**src/rtl/hrm_pkg.sv**
```systemverilog
// -----------------------------------------------------------------------------
// hrm_pkg -- shared definitions for the HRM CPU front end.
//   * Opcode constants, as they appear in IR[7:4].
//   * HAS_ARG_DEFAULT: bit k set means opcode k is followed by an operand byte.
//   * seq_state_e: the instruction sequencer state encoding.
//   * op_has_arg(): looks up the operand-present bit for an opcode.
// Conditional jumps are laid out so that opcode bit 0 picks the flag.
// Bit 0 clear (JUMPZ) tests r_zero. Bit 0 set (JUMPN) tests r_neg.
// -----------------------------------------------------------------------------
package hrm_pkg;

    localparam logic [3:0] OP_INBOX    = 4'h0;
    localparam logic [3:0] OP_OUTBOX   = 4'h1;
    localparam logic [3:0] OP_COPYFROM = 4'h2;
    localparam logic [3:0] OP_COPYTO   = 4'h3;
    localparam logic [3:0] OP_ADD      = 4'h4;
    localparam logic [3:0] OP_SUB      = 4'h5;
    localparam logic [3:0] OP_BUMPP    = 4'h6;
    localparam logic [3:0] OP_BUMPN    = 4'h7;
    localparam logic [3:0] OP_JUMP     = 4'h8;
    localparam logic [3:0] OP_JUMPZ    = 4'hA;
    localparam logic [3:0] OP_JUMPN    = 4'hB;
    localparam logic [3:0] OP_HALT     = 4'hF;

    localparam logic [15:0] HAS_ARG_DEFAULT = 16'hFF3C;

    typedef enum logic [2:0] {
        F_OP   = 3'd0,
        L_OP   = 3'd1,
        F_ARG  = 3'd2,
        L_ARG  = 3'd3,
        EXEC   = 3'd4,
        WAIT_O = 3'd5,
        HALT   = 3'd6
    } seq_state_e;

    function automatic logic op_has_arg(input logic [15:0] mask, input logic [3:0] op);
        op_has_arg = mask[op];
    endfunction

endpackage

```
**src/rtl/instr_sequencer.sv**
```systemverilog
// -----------------------------------------------------------------------------
// instr_sequencer -- fetch/issue front end of the HRM CPU.
//
// This block fetches the opcode byte and, when the opcode needs one, the
// operand byte from a synchronous program ROM. It then presents the opcode to
// the external control unit. In the commit cycle it resolves the next PC and
// raises the inbox/outbox strobes.
//
// Ports:
//   clk, rst_n         clock, asynchronous active-low reset
//   pm_addr / pm_data  program ROM address (data returns one cycle later)
//   instr, operand     current opcode (IR[7:4]) and operand byte
//   branch, ijump      conditional / unconditional jump request (control unit)
//   rIn, wO            instruction pops the inbox / pushes the outbox
//   r_zero, r_neg      R register flags used by conditional jumps
//   inbox_empty        inbox FIFO empty; an INBOX on an empty inbox halts
//   inbox_rd           one-cycle inbox pop strobe
//   outbox_full        outbox FIFO full; an OUTBOX stalls in WAIT_O
//   outbox_wr          one-cycle outbox push strobe
//   exec_en            commit cycle; the datapath writes only when it is high
//   halted             sequencer stopped (only reset leaves this state)
//   pc                 current program counter (debug)
//
// Optional build macro INSTR_SEQUENCER_STEP_EN adds two inputs:
//   step  one-cycle pulse
//   run   level
// With run=0, the sequencer waits in F_OP until it sees a step pulse.
//
// The strobes and exec_en are decoded from the registered state together
// with the control unit's combinational outputs. The control unit's outputs
// are themselves a function of the registered opcode, so this decode is
// necessary: the commit decision has to land in the same cycle.
// -----------------------------------------------------------------------------
module instr_sequencer
    import hrm_pkg::*;
#(
    parameter int          PC_W    = 8,
    parameter logic [15:0] HAS_ARG = HAS_ARG_DEFAULT,
    parameter logic [3:0]  HALT_OP = OP_HALT
) (
    input  logic            clk,
    input  logic            rst_n,
`ifdef INSTR_SEQUENCER_STEP_EN
    input  logic            step,
    input  logic            run,
`endif
    output logic [PC_W-1:0] pm_addr,
    input  logic [7:0]      pm_data,
    output logic [3:0]      instr,
    output logic [7:0]      operand,
    input  logic            branch,
    input  logic            ijump,
    input  logic            rIn,
    input  logic            wO,
    input  logic            r_zero,
    input  logic            r_neg,
    input  logic            inbox_empty,
    output logic            inbox_rd,
    input  logic            outbox_full,
    output logic            outbox_wr,
    output logic            exec_en,
    output logic            halted,
    output logic [PC_W-1:0] pc
);

    localparam logic [PC_W-1:0] PC_ZERO = {PC_W{1'b0}};
    localparam logic [PC_W-1:0] PC_ONE  = {{(PC_W-1){1'b0}}, 1'b1};

    seq_state_e      state_r, state_d;
    logic [PC_W-1:0] pc_r, pc_d;
    // The sequencer uses only the opcode nibble of IR, so only that nibble
    // is kept.
    logic [3:0]      ir_r, ir_d;
    logic [7:0]      operand_r, operand_d;
    logic            halted_r, halted_d;

    logic            go_s;
    logic            take_s;
    logic            commit_s;
    logic [PC_W-1:0] target_s;
    logic            exec_en_s, inbox_rd_s, outbox_wr_s;

`ifdef INSTR_SEQUENCER_STEP_EN
    assign go_s = run | step;
`else
    assign go_s = 1'b1;
`endif

    // Opcode bit 0 chooses which flag a conditional jump tests.
    assign take_s   = ijump | (branch & (ir_r[0] ? r_neg : r_zero));
    assign target_s = PC_W'(operand_r);

    // Next-state, datapath-register and strobe decode.
    always_comb begin
        state_d     = state_r;
        pc_d        = pc_r;
        ir_d        = ir_r;
        operand_d   = operand_r;
        halted_d    = halted_r;
        commit_s    = 1'b0;
        exec_en_s   = 1'b0;
        inbox_rd_s  = 1'b0;
        outbox_wr_s = 1'b0;

        case (state_r)
            F_OP: begin
                if (go_s) begin
                    state_d = L_OP;
                end else begin
                    state_d = F_OP;
                end
            end
            L_OP: begin
                ir_d = pm_data[7:4];
                pc_d = pc_r + PC_ONE;
                if (op_has_arg(HAS_ARG, pm_data[7:4])) begin
                    state_d = F_ARG;
                end else begin
                    state_d = EXEC;
                end
            end
            F_ARG: begin
                state_d = L_ARG;
            end
            L_ARG: begin
                operand_d = pm_data;
                pc_d      = pc_r + PC_ONE;
                state_d   = EXEC;
            end
            EXEC: begin
                if (ir_r == HALT_OP) begin
                    state_d  = HALT;
                    halted_d = 1'b1;
                end else if (rIn && inbox_empty) begin
                    // Running out of input is the normal end of a program.
                    state_d  = HALT;
                    halted_d = 1'b1;
                end else if (wO && outbox_full) begin
                    state_d = WAIT_O;
                end else begin
                    commit_s = 1'b1;
                end
            end
            WAIT_O: begin
                if (!outbox_full) begin
                    commit_s = 1'b1;
                end else begin
                    state_d = WAIT_O;
                end
            end
            HALT: begin
                state_d  = HALT;
                halted_d = 1'b1;
            end
            default: begin
                state_d = F_OP;
            end
        endcase

        // The PC already points past the fetched bytes, so a jump that is not
        // taken leaves it unchanged.
        if (commit_s) begin
            exec_en_s   = 1'b1;
            inbox_rd_s  = rIn;
            outbox_wr_s = wO;
            state_d     = F_OP;
            if (take_s) begin
                pc_d = target_s;
            end else begin
                pc_d = pc_d;
            end
        end else begin
            exec_en_s = 1'b0;
        end
    end

    // State, PC, IR, operand and halted registers.
    always_ff @(posedge clk or negedge rst_n) begin
        if (!rst_n) begin
            state_r   <= F_OP;
            pc_r      <= PC_ZERO;
            ir_r      <= 4'h0;
            operand_r <= 8'h00;
            halted_r  <= 1'b0;
        end else begin
            state_r   <= state_d;
            pc_r      <= pc_d;
            ir_r      <= ir_d;
            operand_r <= operand_d;
            halted_r  <= halted_d;
        end
    end

    assign pm_addr   = pc_r;
    assign pc        = pc_r;
    assign instr     = ir_r;
    assign operand   = operand_r;
    assign halted    = halted_r;
    assign exec_en   = exec_en_s;
    assign inbox_rd  = inbox_rd_s;
    assign outbox_wr = outbox_wr_s;

endmodule

```
**config.mk**
```make
export PLATFORM = ihp-sg13g2
export DESIGN_NAME = instr_sequencer
export DESIGN_NICKNAME = d
export VERILOG_FILES = /design/src/rtl/hrm_pkg.sv /design/src/rtl/instr_sequencer.sv
export SDC_FILE = /design/constraint.sdc
export NUM_CORES = 1
export LEC_CHECK = 0
export BUFFER_PORTS_ARGS = -buffer_cell sg13g2_buf_2
export CAP_MARGIN = 10
export CORE_MARGIN = 24
export CORE_UTILIZATION = 49
export CTS_CLUSTER_DIAMETER = 150
export DETAILED_ROUTE_END_ITERATION = 10
export PLACE_DENSITY_LB_ADDON = 0.25
export SLEW_MARGIN = 20
export SYNTH_ARGS = -nofsm -noshare
export SYNTH_HDL_FRONTEND = slang
export SYNTH_SLANG_ARGS = --single-unit
```
**constraint.sdc**
```tcl
create_clock -name clk -period 1.3 [get_ports clk]
set_clock_uncertainty 0.15 [all_clocks]
set_input_delay 0.195 -clock clk [delete_from_list [all_inputs] [get_ports clk]]
set_output_delay 0.195 -clock clk [all_outputs]
set_load 0.03 [all_outputs]
```
# --- After elaboration in Yosys (flattened, before gate mapping) ---
# Memory sizes are Yosys's and may differ from the RTL's.
# Cells that the tools add are included.
totals:
  reg_bits: 24
  rom_bits: 16
  mem_count: 1
  input_bits: 18
  elab_cells: 50
memory_table:
  columns: ["memory", "words", "word_bits", "rd", "rd_clocked_by_memory_dff", "write_ports", "line_no", "rtl"]
  rows:
  - ["(no name shown)", 16, 1, 1, 0, 0, "hrm_pkg.sv:38", "op_has_arg = mask[op];"]
op_classes:
  magnitude_cmp: 1
  addsub: 1
  muxes: 23
  n_eq_ne: 10
  bitwise: 2
  reduce_logical: 7
op_table:
  columns: ["op", "n"]
  rows:
  - ["$mux 8", 3]
  - ["$pmux 3 s7", 1]
  - ["$mux 3", 6]
  - ["$mux 1", 11]
  - ["$eq 3x3->1 const B", 3]
  - ["$add 8x1->8 const B", 1]
  - ["$eq 3x2->1 const B", 2]
  - ["$ne 3x3->1 const B", 2]
  - ["$lt 4x5->1 const B", 1]
  - ["$ne 5x5->1 const B", 1]
  - ["$eq 4x4->1 const B", 1]
  - ["$pmux 1 s2", 2]
  - ["$reduce_and 2->1", 2]
  - ["$eq 3x1->1 const B", 1]
  - ["$logic_not 3->1", 1]
  - ["$logic_and 1x1->1", 2]
  - ["$reduce_bool 2->1", 1]
  - ["$reduce_or 2->1", 1]
  - ["$and 1x1->1", 1]
  - ["$or 1x1->1", 1]

# --- Longest topological paths before layout ---
# Gate-level depths: netlist of the first run.
logic_depth:
  depth_word: 7
  ltp_mapped: 5
  ltp_nobuf: 4

# --- Least setup slack after synthesis of the first run ---
# Ideal clock, no wire load.
synth_timing:
  path_type: "reg2out"
  from: "register ir_r[1] (netlist: instr[1])"
  to: "output inbox_rd"
  arrival_ps: 957
  slack_ps: -2
  stages_incl_launch_ff: 5
  path_buffers: 0
  path_cell_list: "dfrbpq_1 nand4_1 a21oi_1 nor2_1 and2_1"
synth_via:
  elab_chain_len: 4
synth_lines:
  columns: ["item", "line_no", "rtl"]
  rows:
  - ["start, declared", "instr_sequencer.sv:73", "logic [3:0] ir_r, ir_d;"]
  - ["start signal, assigned", "instr_sequencer.sv:188", "ir_r <= ir_d;"]
  - ["$eq 4x4->1", "instr_sequencer.sv:131", "if (ir_r == HALT_OP) begin"]
  - ["$mux 1", "instr_sequencer.sv:131", null]
  - ["$pmux 1 s2", "instr_sequencer.sv:105", "case (state_r)"]
  - ["$mux 1", "instr_sequencer.sv:162", "if (commit_s) begin"]
  - ["end, declared", "instr_sequencer.sv:58", "output logic inbox_rd,"]
# Every way passes these cells.

# --- Final worst setup path of the first run ---
layout_timing:
  from: "register ir_r[3] (netlist: instr[3])"
  to: "output inbox_rd"
# Same word-level chain as after synthesis.

==> flow_metrics.env, run 1 <==
export IMPL_min_path_type="primary input to register"
export IMPL_nets=191
export IMPL_synth_cell_types=20
export IMPL_yosysSeqAreaShare_pct=54.96
export IMPL_first_pass_iters=4
export IMPL_htree_levels=2
export IMPL_maxCapViolCount=0
export IMPL_vias_per_cell=5.567
export IMPL_synth_common_cells="24 x dfrbpq_1, 20 x mux2_1, 9 x buf_1, 9 x xnor2_1, 8 x nand2_1"
export IMPL_grt_start_max_net_pins=9
export IMPL_rows=16
export IMPL_yosysWarnings=1
export IMPL_io_buffer_count=49
export IMPL_clock_latency_ns=0.19
export IMPL_dieArea_um2=13010
export IMPL_root_buffer="buf_2"
export IMPL_cts_buffers=5
export IMPL_metal4_length_um=68
export IMPL_fp_dieH_um=114.1
export IMPL_synth_area_top_cells="dfrbpq_1 55%, mux2_1 17%, xnor2_1 6.1%"
export IMPL_hold_path_cell_count=2
export IMPL_hold_viol=0
export IMPL_n_tap_cell=0
export IMPL_drt_iter0_drc=56
export IMPL_ys_ff_latch=24
export IMPL_power_density_nw_per_um2=1272
export IMPL_tightest_slew_ns=0.2363
export IMPL_critPathArrivalTime_ns=0.94
export IMPL_final_antenna_net_count=0
export IMPL_die_w_um=114.1
export IMPL_wl_metal2_mm=2.369
export IMPL_syn_nets=124
export IMPL_grt_pass1_wl_mm=6.688
export IMPL_crit_type="register to primary output"
export IMPL_place_congestion=0.5611
export IMPL_fin_util_pct=69.53
export IMPL_grt_pass1_vias=959
export IMPL_wl_mm=4.609
export IMPL_core_um2=3977
export IMPL_drc=0
export IMPL_synthesis_area_um2=2139
export IMPL_fin_crit_sh_pct=98.50
export IMPL_required_ns=0.95
export IMPL_min_period_ns=1.280
export IMPL_critPathMaxFanout=3
export IMPL_status="complete, no violations"
export IMPL_yosysMostFrequentCell="dfrbpq_1"
export IMPL_ctsHoldBuffers=0
export IMPL_synth_flop_cell="dfrbpq_1"
export IMPL_cts_sinks=24
export IMPL_slew_viol_final=0
export IMPL_cts_buffer_depth=2
export IMPL_finalPower_uw=3517
export IMPL_cts_tree="done"
export IMPL_route_metal3_wl_mm=2.171
export IMPL_vias=952
export IMPL_area_growth_pct=29.26
export IMPL_grt_usage_pct=4.913
export IMPL_critPathCaptureType="primary output"
export IMPL_slew_headroom_pct=90.58
export IMPL_wl_per_cell_um=26.95
export IMPL_initial_core_util_pct=53.79
export IMPL_synth_cells=106
export IMPL_ff2ff_path_depth=6
export IMPL_drv_fanout=0
export IMPL_crit_path_start_kind="register"
export IMPL_rsz0062_at_grt="true"
export IMPL_p_leak_uw=0.09466
export IMPL_grt_remaining_overflow=0
export IMPL_drive_gt1_share_pct=41.52
export IMPL_synth_avg_cell_area_um2=20.18
export IMPL_setup_viol=0
export IMPL_vdd_drop_max_mv=10.14
export IMPL_synth_top_area_cell="dfrbpq_1"
export IMPL_yosysTopAreaCellShare_pct=54.96
export IMPL_antenna_cells=0
export IMPL_dp_hpwl_mm=3.695
export IMPL_path_clk_slew_ns=0.06
export IMPL_fmax_mhz=781.0
export IMPL_antenna_found_initial=0
export IMPL_io_pin_count=50
per-layer routing:
| layer | global-route usage [%] | share of wire [%] | vias to the layer above |
|---|---|---|---|
| Metal1 | - | - | 509 |
| Metal4 | 0 | 1.5 | 0 |
| Metal3 | 8.109 | 47 | 14 |
| Metal2 | 11.99 | 51 | 429 |
| Metal5 | 0 | 0 | - |
kinds of logic (layout without fill, tap and decap cells):
kind of cell           after synthesis  count (layout)  synth area share [%]
AO/OA/AOI/OAI                       10              10                 4.241
multiplexers                        20              20                 16.96
AND/OR/NAND/NOR                     32              32                 14.16
flip-flops                          24              24                 54.96
XOR/XNOR                             9               9                 6.107
buffers and inverters               11              76                 3.562
worst max-delay path, cell delays in order, from the launching register on:
cell	delay, ns
dfrbpq_2	0.20
nand4_1	0.18
a21oi_2	0.13
nor2_2	0.07
and2_1	0.08
buf_4	0.09
where the power goes:
group | total [µW] | switching, µW | internal, µW
Combinational | 1570 | 856 | 717
Clock | 217 | 140 | 77.1
Sequential | 1730 | 215 | 1510
state kept, by name (all words and copies together) (netlist names):
register,flops
state_r,3
instr,4
halted,1
operand,8
pc,8
placed cells by master (no fill, tap or decap), types with 3 or more instances in the layout:
master     n
buf_2     53
o21ai_1    5
mux2_1    20
nand4_1    3
buf_1     18
xnor2_1    9
and2_1     3
nand2b_1   3
nand2_1    8
nand3_1    3
a21oi_1    4
dfrbpq_1  18
dfrbpq_2   6
layout make-up:
cell class	instances	area, µm²
flip-flops and latches	24	1187
fillers	197	1212
inverters	2	10.89
repair buffers	69	618.7
clock buffers	5	45.36
multi-input cells	71	903.6
stage by stage:
step	std cells	area, µm²	hold WS [ns]	setup slack [ns]	setup TNS, ns
6_report	171	2765	0.04133	0.01955	0
5_1_grt	171	2765	0.02321	-0.09111	-0.2578
4_1_cts	162	2665	0.02469	0.0007752	0
3_5_place_dp	152	2569	0.1277	0.08180	0
3_3_place_gp	152	2569	0.1250	0.1257	0
2_1_floorplan	106	2143	0.1420	0.07434	0
repair_timing:
action	CTS	global route
pin swaps	3	3
setup buffers	5	9
endpoints found under the setup margin	3	4
endpoints found under the hold margin	0	0
gates resized for setup	6	6
worst paths after layout:
check,start,endpoint,slack [ns]
min reg2reg,halted$_DFFE_PN0P_,halted$_DFFE_PN0P_,0.14
min in group asynchronous,rst_n,state_r[2]$_DFF_PN0_,0.07
max in group asynchronous,rst_n,pc[3]$_DFF_PN0_,0.63
max reg2reg,state_r[0]$_DFF_PN0_,pc[5]$_DFF_PN0_,0.04
max,instr[3]$_DFFE_PN0P_,inbox_rd,0.02
min,pm_data[3],operand[3]$_DFFE_PN0P_,0.04
Power figures use the tool's default switching activity.
==> run 2, diff against run 1 <==
PLACE_DENSITY = 0.82   (was default)
PLACE_DENSITY_LB_ADDON = default   (was 0.25)
==> run 2 against run 1 <==
- the run now ends with negative setup slack unresolved
- non-clock buffer count decreased by 1
- total power increased by 1.2%
- maximum frequency decreased by 1.6%
- via count increased by 1.1%
- largest cell class unchanged
==> flow_metrics.env, run 2 (same netlist as run 1, synthesis figures left out) <==
export IMPL_tightest_slew_ns=0.2611
export IMPL_rows=16
export IMPL_crit_path_start_kind="register"
export IMPL_p_leak_uw=0.09726
export IMPL_place_inst=152
export IMPL_final_antenna_net_count=0
export IMPL_dp_hpwl_mm=3.772
export IMPL_final_cells=170
export IMPL_cts_tree="done"
export IMPL_status="complete, but fails checks"
export IMPL_p_sw_share_pct=34.79
export IMPL_grt_usage_pct=5.018
export IMPL_final_common_cell="buf_2"
export IMPL_n_tap_cell=0
export IMPL_drt_iter0_drc=101
export IMPL_io_pin_count=50
export IMPL_net_switching_power_uw=1238
export IMPL_wl_mm=4.805
export IMPL_nets=190
export IMPL_cts_buffer_depth=2
export IMPL_critPathMaxFanout=3
export IMPL_io_buffer_count=49
export IMPL_critPathTopFamily="simple AND/OR/NAND/NOR gates"
export IMPL_wl_per_cell_um=28.26
export IMPL_metal4_length_um=98
export IMPL_initial_core_util_pct=53.79
export IMPL_r2r_end="pc[5]$_DFF_PN0_"
export IMPL_core_um2=3977
export IMPL_antenna_found_initial=0
export IMPL_maxCapViolCount=0
export IMPL_first_pass_iters=4
export IMPL_crit_buf_inv=1
export IMPL_slowest_delay_ns=0.21
export IMPL_vdd_drop_max_mv=4.245
export IMPL_grt_remaining_overflow=0
export IMPL_hold_path_endpoint="instr[3]$_DFFE_PN0P_"
export IMPL_slew_viol_final=0
export IMPL_p_seq_share_pct=48.3
export IMPL_worstReg2RegStart="instr[3]$_DFFE_PN0P_"
export IMPL_wl_metal2_mm=2.479
export IMPL_cts_buffers=5
export IMPL_drc=0
export IMPL_antenna_cells=0
export IMPL_min_period_ns=1.302
export IMPL_place_ws_ns=0.1104
export IMPL_violations="negative setup slack"
export IMPL_ff2ff_path_depth=7
export IMPL_cp_slowest_cell="dfrbpq_2"
export IMPL_dieArea_um2=13010
export IMPL_grt_pass1_vias=1004
export IMPL_place_congestion=0.5471
export IMPL_die_w_um=114.1
export IMPL_rsz0062_at_grt="true"
export IMPL_setup_viol=1
export IMPL_fmax_mhz=768.3
export IMPL_power_density_nw_per_um2=1281
export IMPL_power_frac_clock_pct=6.1
export IMPL_r2r_slack_ns=0.04
export IMPL_final_cell_mix="54 x buf_2, 20 x mux2_1, 17 x dfrbpq_1"
export IMPL_critPathArrivalTime_ns=0.96
export IMPL_min_path_type="primary input to register"
export IMPL_grt_start_max_net_pins=9
export IMPL_clock_latency_ns=0.20
export IMPL_vias=962
export IMPL_required_ns=0.95
export IMPL_area_growth_pct=29.86
export IMPL_slew_headroom_pct=89.59
export IMPL_critPathCaptureType="primary output"
export IMPL_worstHoldStart="pm_data[7]"
export IMPL_hold_viol=0
export IMPL_cts_sinks=24
export IMPL_crit_type="register to primary output"
export IMPL_drive_gt1_share_pct=43.53
export IMPL_pwr_share_comb_pct=45.6
export IMPL_crit_path_cell_trace="nand4_1 -> a21oi_2 -> nand2b_1 -> nor3_2 -> buf_8"
export IMPL_setup_slack_ns=-0.001547
export IMPL_fp_dieH_um=114.1
export IMPL_path_clk_slew_ns=0.07
export IMPL_hold_path_cell_count=2
export IMPL_route_metal3_wl_mm=2.228
export IMPL_fin_crit_sh_pct=100.1
export IMPL_finalPower_uw=3559
export IMPL_htree_levels=2
export IMPL_vias_per_cell=5.659
export IMPL_grt_pass1_wl_mm=6.746
export IMPL_whs_ns=0.04133
export IMPL_root_buffer="buf_2"
export IMPL_p_int_uw=2320
export IMPL_drv_fanout=0
export IMPL_fin_util_pct=69.84
run 2: layout make-up:
type	count	area, µm²
multi-input cells	71	903.6
fillers	177	1199
inverters	2	10.89
repair buffers	68	629.6
clock buffers	5	45.36
flip-flops and latches	24	1188
run 2: worst max-delay path by stage:
stage,startpoint,cells past startpoint,slack [ns],endpoint
6_report,instr[3]$_DFFE_PN0P_,5,-0.002,outbox_wr
5_1_grt,instr[0]$_DFFE_PN0P_,5,-0.08,outbox_wr
4_1_cts,state_r[2]$_DFF_PN0_,5,0.003,inbox_rd
3_5_place_dp,state_r[0]$_DFF_PN0_,5,0.11,pc[5]$_DFF_PN0_
3_3_place_gp,state_r[0]$_DFF_PN0_,5,0.14,pc[7]$_DFF_PN0_
2_1_floorplan,instr[1]$_DFFE_PN0P_,4,0.07,outbox_wr
run 2: power by group through the flow:
stage | Sequential [µW] | Combinational (µW) | Clock (µW)
2_1_floorplan | 1980 | 756 | 0
3_3_place_gp | 1730 | 1480 | 0
3_5_place_dp | 1750 | 1500 | 0
4_1_cts | 1730 | 1560 | 222
5_1_grt | 1760 | 1740 | 243
6_report | 1720 | 1620 | 217
run 2: stage by stage:
step                      setup TNS, ns  instance area (µm²)
after floorplan                       0                 2143
after global placement                0                 2576
after detailed placement              0                 2576
after CTS                             0                 2674
after global routing            -0.3650                 2778
final                         -0.001547                 2778
run 2: what timing repair did:
| action | CTS | global route |
|---|---|---|
| gates resized for setup | 6 | 7 |
| hold buffers | 0 | 0 |
| setup buffers | 5 | 8 |
| setup endpoints to repair | 3 | 5 |
| pin swaps | 2 | 5 |
run 2: worst reg2reg max path, delay by kind of cell, from the launching register on:
kind            cells  stage delay [ns]
compound gates      1             0.14
buf+inv             3             0.29
mux                 1             0.15
flops               1             0.21
simple gates        2             0.20
run 2: metal layers:
layer / GRT usage, % / vias up / share of wire [%]
Metal5: 0 / - / 0
Metal4: 0 / 0 / 2.0
Metal3: 8.279 / 23 / 46
Metal2: 12.25 / 435 / 52
Metal1: - / 504 / -
==> run 3, diff against run 2 <==
RECOVER_POWER = 100   (was default)
==> run 3 against run 2 <==
- global-route usage did not move
- design area fell by 1.8%
- sequential cell count is the same
- setup slack better by 0.0059 ns
- critical path depth did not move
- die area unchanged
- hold slack got worse by 0.0020 ns
- via count grew 0.10%
- register-to-register slack is essentially flat
- critical endpoint unchanged
- the flow now finishes without violations
- clock power hardly changed
==> flow_metrics.env, run 3 (same netlist as run 1, synthesis figures left out) <==
export IMPL_critPathMaxFanout=3
export IMPL_drv_fanout=0
export IMPL_drc=0
export IMPL_power_density_nw_per_um2=1275
export IMPL_initial_core_util_pct=53.79
export IMPL_grt_start_max_net_pins=9
export IMPL_fin_crit_sh_pct=99.67
export IMPL_core_um2=3977
export IMPL_io_pin_count=50
export IMPL_n_tap_cell=0
export IMPL_finalPower_uw=3476
export IMPL_fp_dieH_um=114.1
export IMPL_drt_iter0_drc=62
export IMPL_rows=16
export IMPL_crit_type="register to primary output"
export IMPL_vias_per_cell=5.665
export IMPL_path_clk_slew_ns=0.07
export IMPL_min_path_type="primary input to register"
export IMPL_grt_remaining_overflow=0
export IMPL_final_common_cell="buf_1"
export IMPL_fmax_mhz=771.8
export IMPL_root_buffer="buf_2"
export IMPL_place_congestion=0.5471
export IMPL_ctsHoldBuffers=0
export IMPL_grt_usage_pct=5.018
export IMPL_critPathArrivalTime_ns=0.95
export IMPL_final_antenna_net_count=0
export IMPL_die_w_um=114.1
export IMPL_clock_latency_ns=0.20
export IMPL_wl_mm=4.784
export IMPL_antenna_cells=0
export IMPL_cts_buffer_depth=2
export IMPL_crit_path_cell_trace="nand4_1 -> a21oi_2 -> nand2b_1 -> nor3_2 -> buf_8"
export IMPL_nets=190
export IMPL_critPathCaptureType="primary output"
export IMPL_wl_per_cell_um=28.14
export IMPL_final_cell_mix="43 x buf_1, 26 x buf_2, 20 x mux2_1"
export IMPL_drive_gt1_share_pct=27.06
export IMPL_finalSetupTns_ns=0
export IMPL_required_ns=0.95
export IMPL_antenna_found_initial=0
export IMPL_status="complete, no violations"
export IMPL_io_buffer_count=49
export IMPL_first_pass_iters=4
export IMPL_cts_sinks=24
export IMPL_vdd_drop_max_mv=14.37
export IMPL_cts_buffers=5
export IMPL_hold_viol=0
export IMPL_tightest_slew_ns=0.2616
export IMPL_cp_slowest_cell="dfrbpq_2"
export IMPL_setup_viol=0
export IMPL_rsz0062_at_grt="true"
export IMPL_slowest_delay_ns=0.21
export IMPL_grt_pass1_vias=1004
export IMPL_dp_hpwl_mm=3.772
export IMPL_dieArea_um2=13010
export IMPL_cts_tree="done"
export IMPL_maxCapViolCount=0
export IMPL_p_leak_uw=0.09606
export IMPL_grt_pass1_wl_mm=6.746
export IMPL_slew_viol_final=0
export IMPL_slew_headroom_pct=89.57
export IMPL_crit_path_start_kind="register"
export IMPL_vias=963
export IMPL_min_period_ns=1.296
export IMPL_htree_levels=2
export IMPL_area_growth_pct=27.48
-- run 3: cell count changes in the layout (fill, tap and decap cells not counted) --
cell,previous run,this run
buf_1,15,43
buf_2,54,26
-- run 3: worst paths after layout --
path	endpoint	cells after the start	startpoint	slack [ns]
max reg2reg	pc[5]$_DFF_PN0_	7	instr[3]$_DFFE_PN0P_	0.04
min reg2reg	halted$_DFFE_PN0P_	1	halted$_DFFE_PN0P_	0.14
max in group asynchronous	instr[1]$_DFFE_PN0P_	2	rst_n	0.65
max	outbox_wr	5	instr[3]$_DFFE_PN0P_	0.004
min	instr[3]$_DFFE_PN0P_	2	pm_data[7]	0.04
min in group asynchronous	operand[3]$_DFFE_PN0P_	2	rst_n	0.29
-- run 3: timing repair --
action,CTS,global route
pin swaps,2,5
setup endpoints to repair,3,5
setup buffers,5,8
resized for setup,6,7
-- run 3: metal layers --
metal | wire length, µm | part of all wire, % | global-route usage, % | up-vias
Metal1 | - | - | - | 505
Metal2 | 2476 | 52 | 12.25 | 436
Metal3 | 2205 | 46 | 8.279 | 22
Metal4 | 102 | 2.1 | 0 | 0
Metal5 | 0 | 0 | 0 | -
-- run 3: area by class of cell --
class                      count  area (µm²)
sequential                    24        1188
timing repair buffer          68       578.8
fill                         191        1250
multi-input combinational     71       903.6
clock buffer                   5       45.36
inverter                       2       10.89
-- run 3: report_power, final --
part / total (µW) / internal, µW / switching (µW)
Clock: 216 / 77.0 / 139
Combinational: 1550 / 646 / 900
Sequential: 1710 / 1510 / 199
-- run 3: metrics by stage --
step	utilization, %	std cells	setup slack (ns)	cell area [µm²]	hold slack [ns]
finish	68.57	170	0.004348	2727	0.03938
global route	68.57	170	-0.07590	2727	0.02242
CTS	67.24	162	0.002637	2674	0.03376
detailed placement	64.78	152	0.1104	2576	0.1288
global placement	64.78	152	0.1382	2576	0.1232
floorplan	-	106	0.07434	2143	0.1420
-- run 3: worst max-delay path: cells and delay by family, from the launching register on --
family / cells / cell delay [ns]
AOI/OAI and AO/OA: 1 / 0.14
DFF: 1 / 0.21
and+or+nand+nor: 3 / 0.32
buffers and inverters: 1 / 0.08
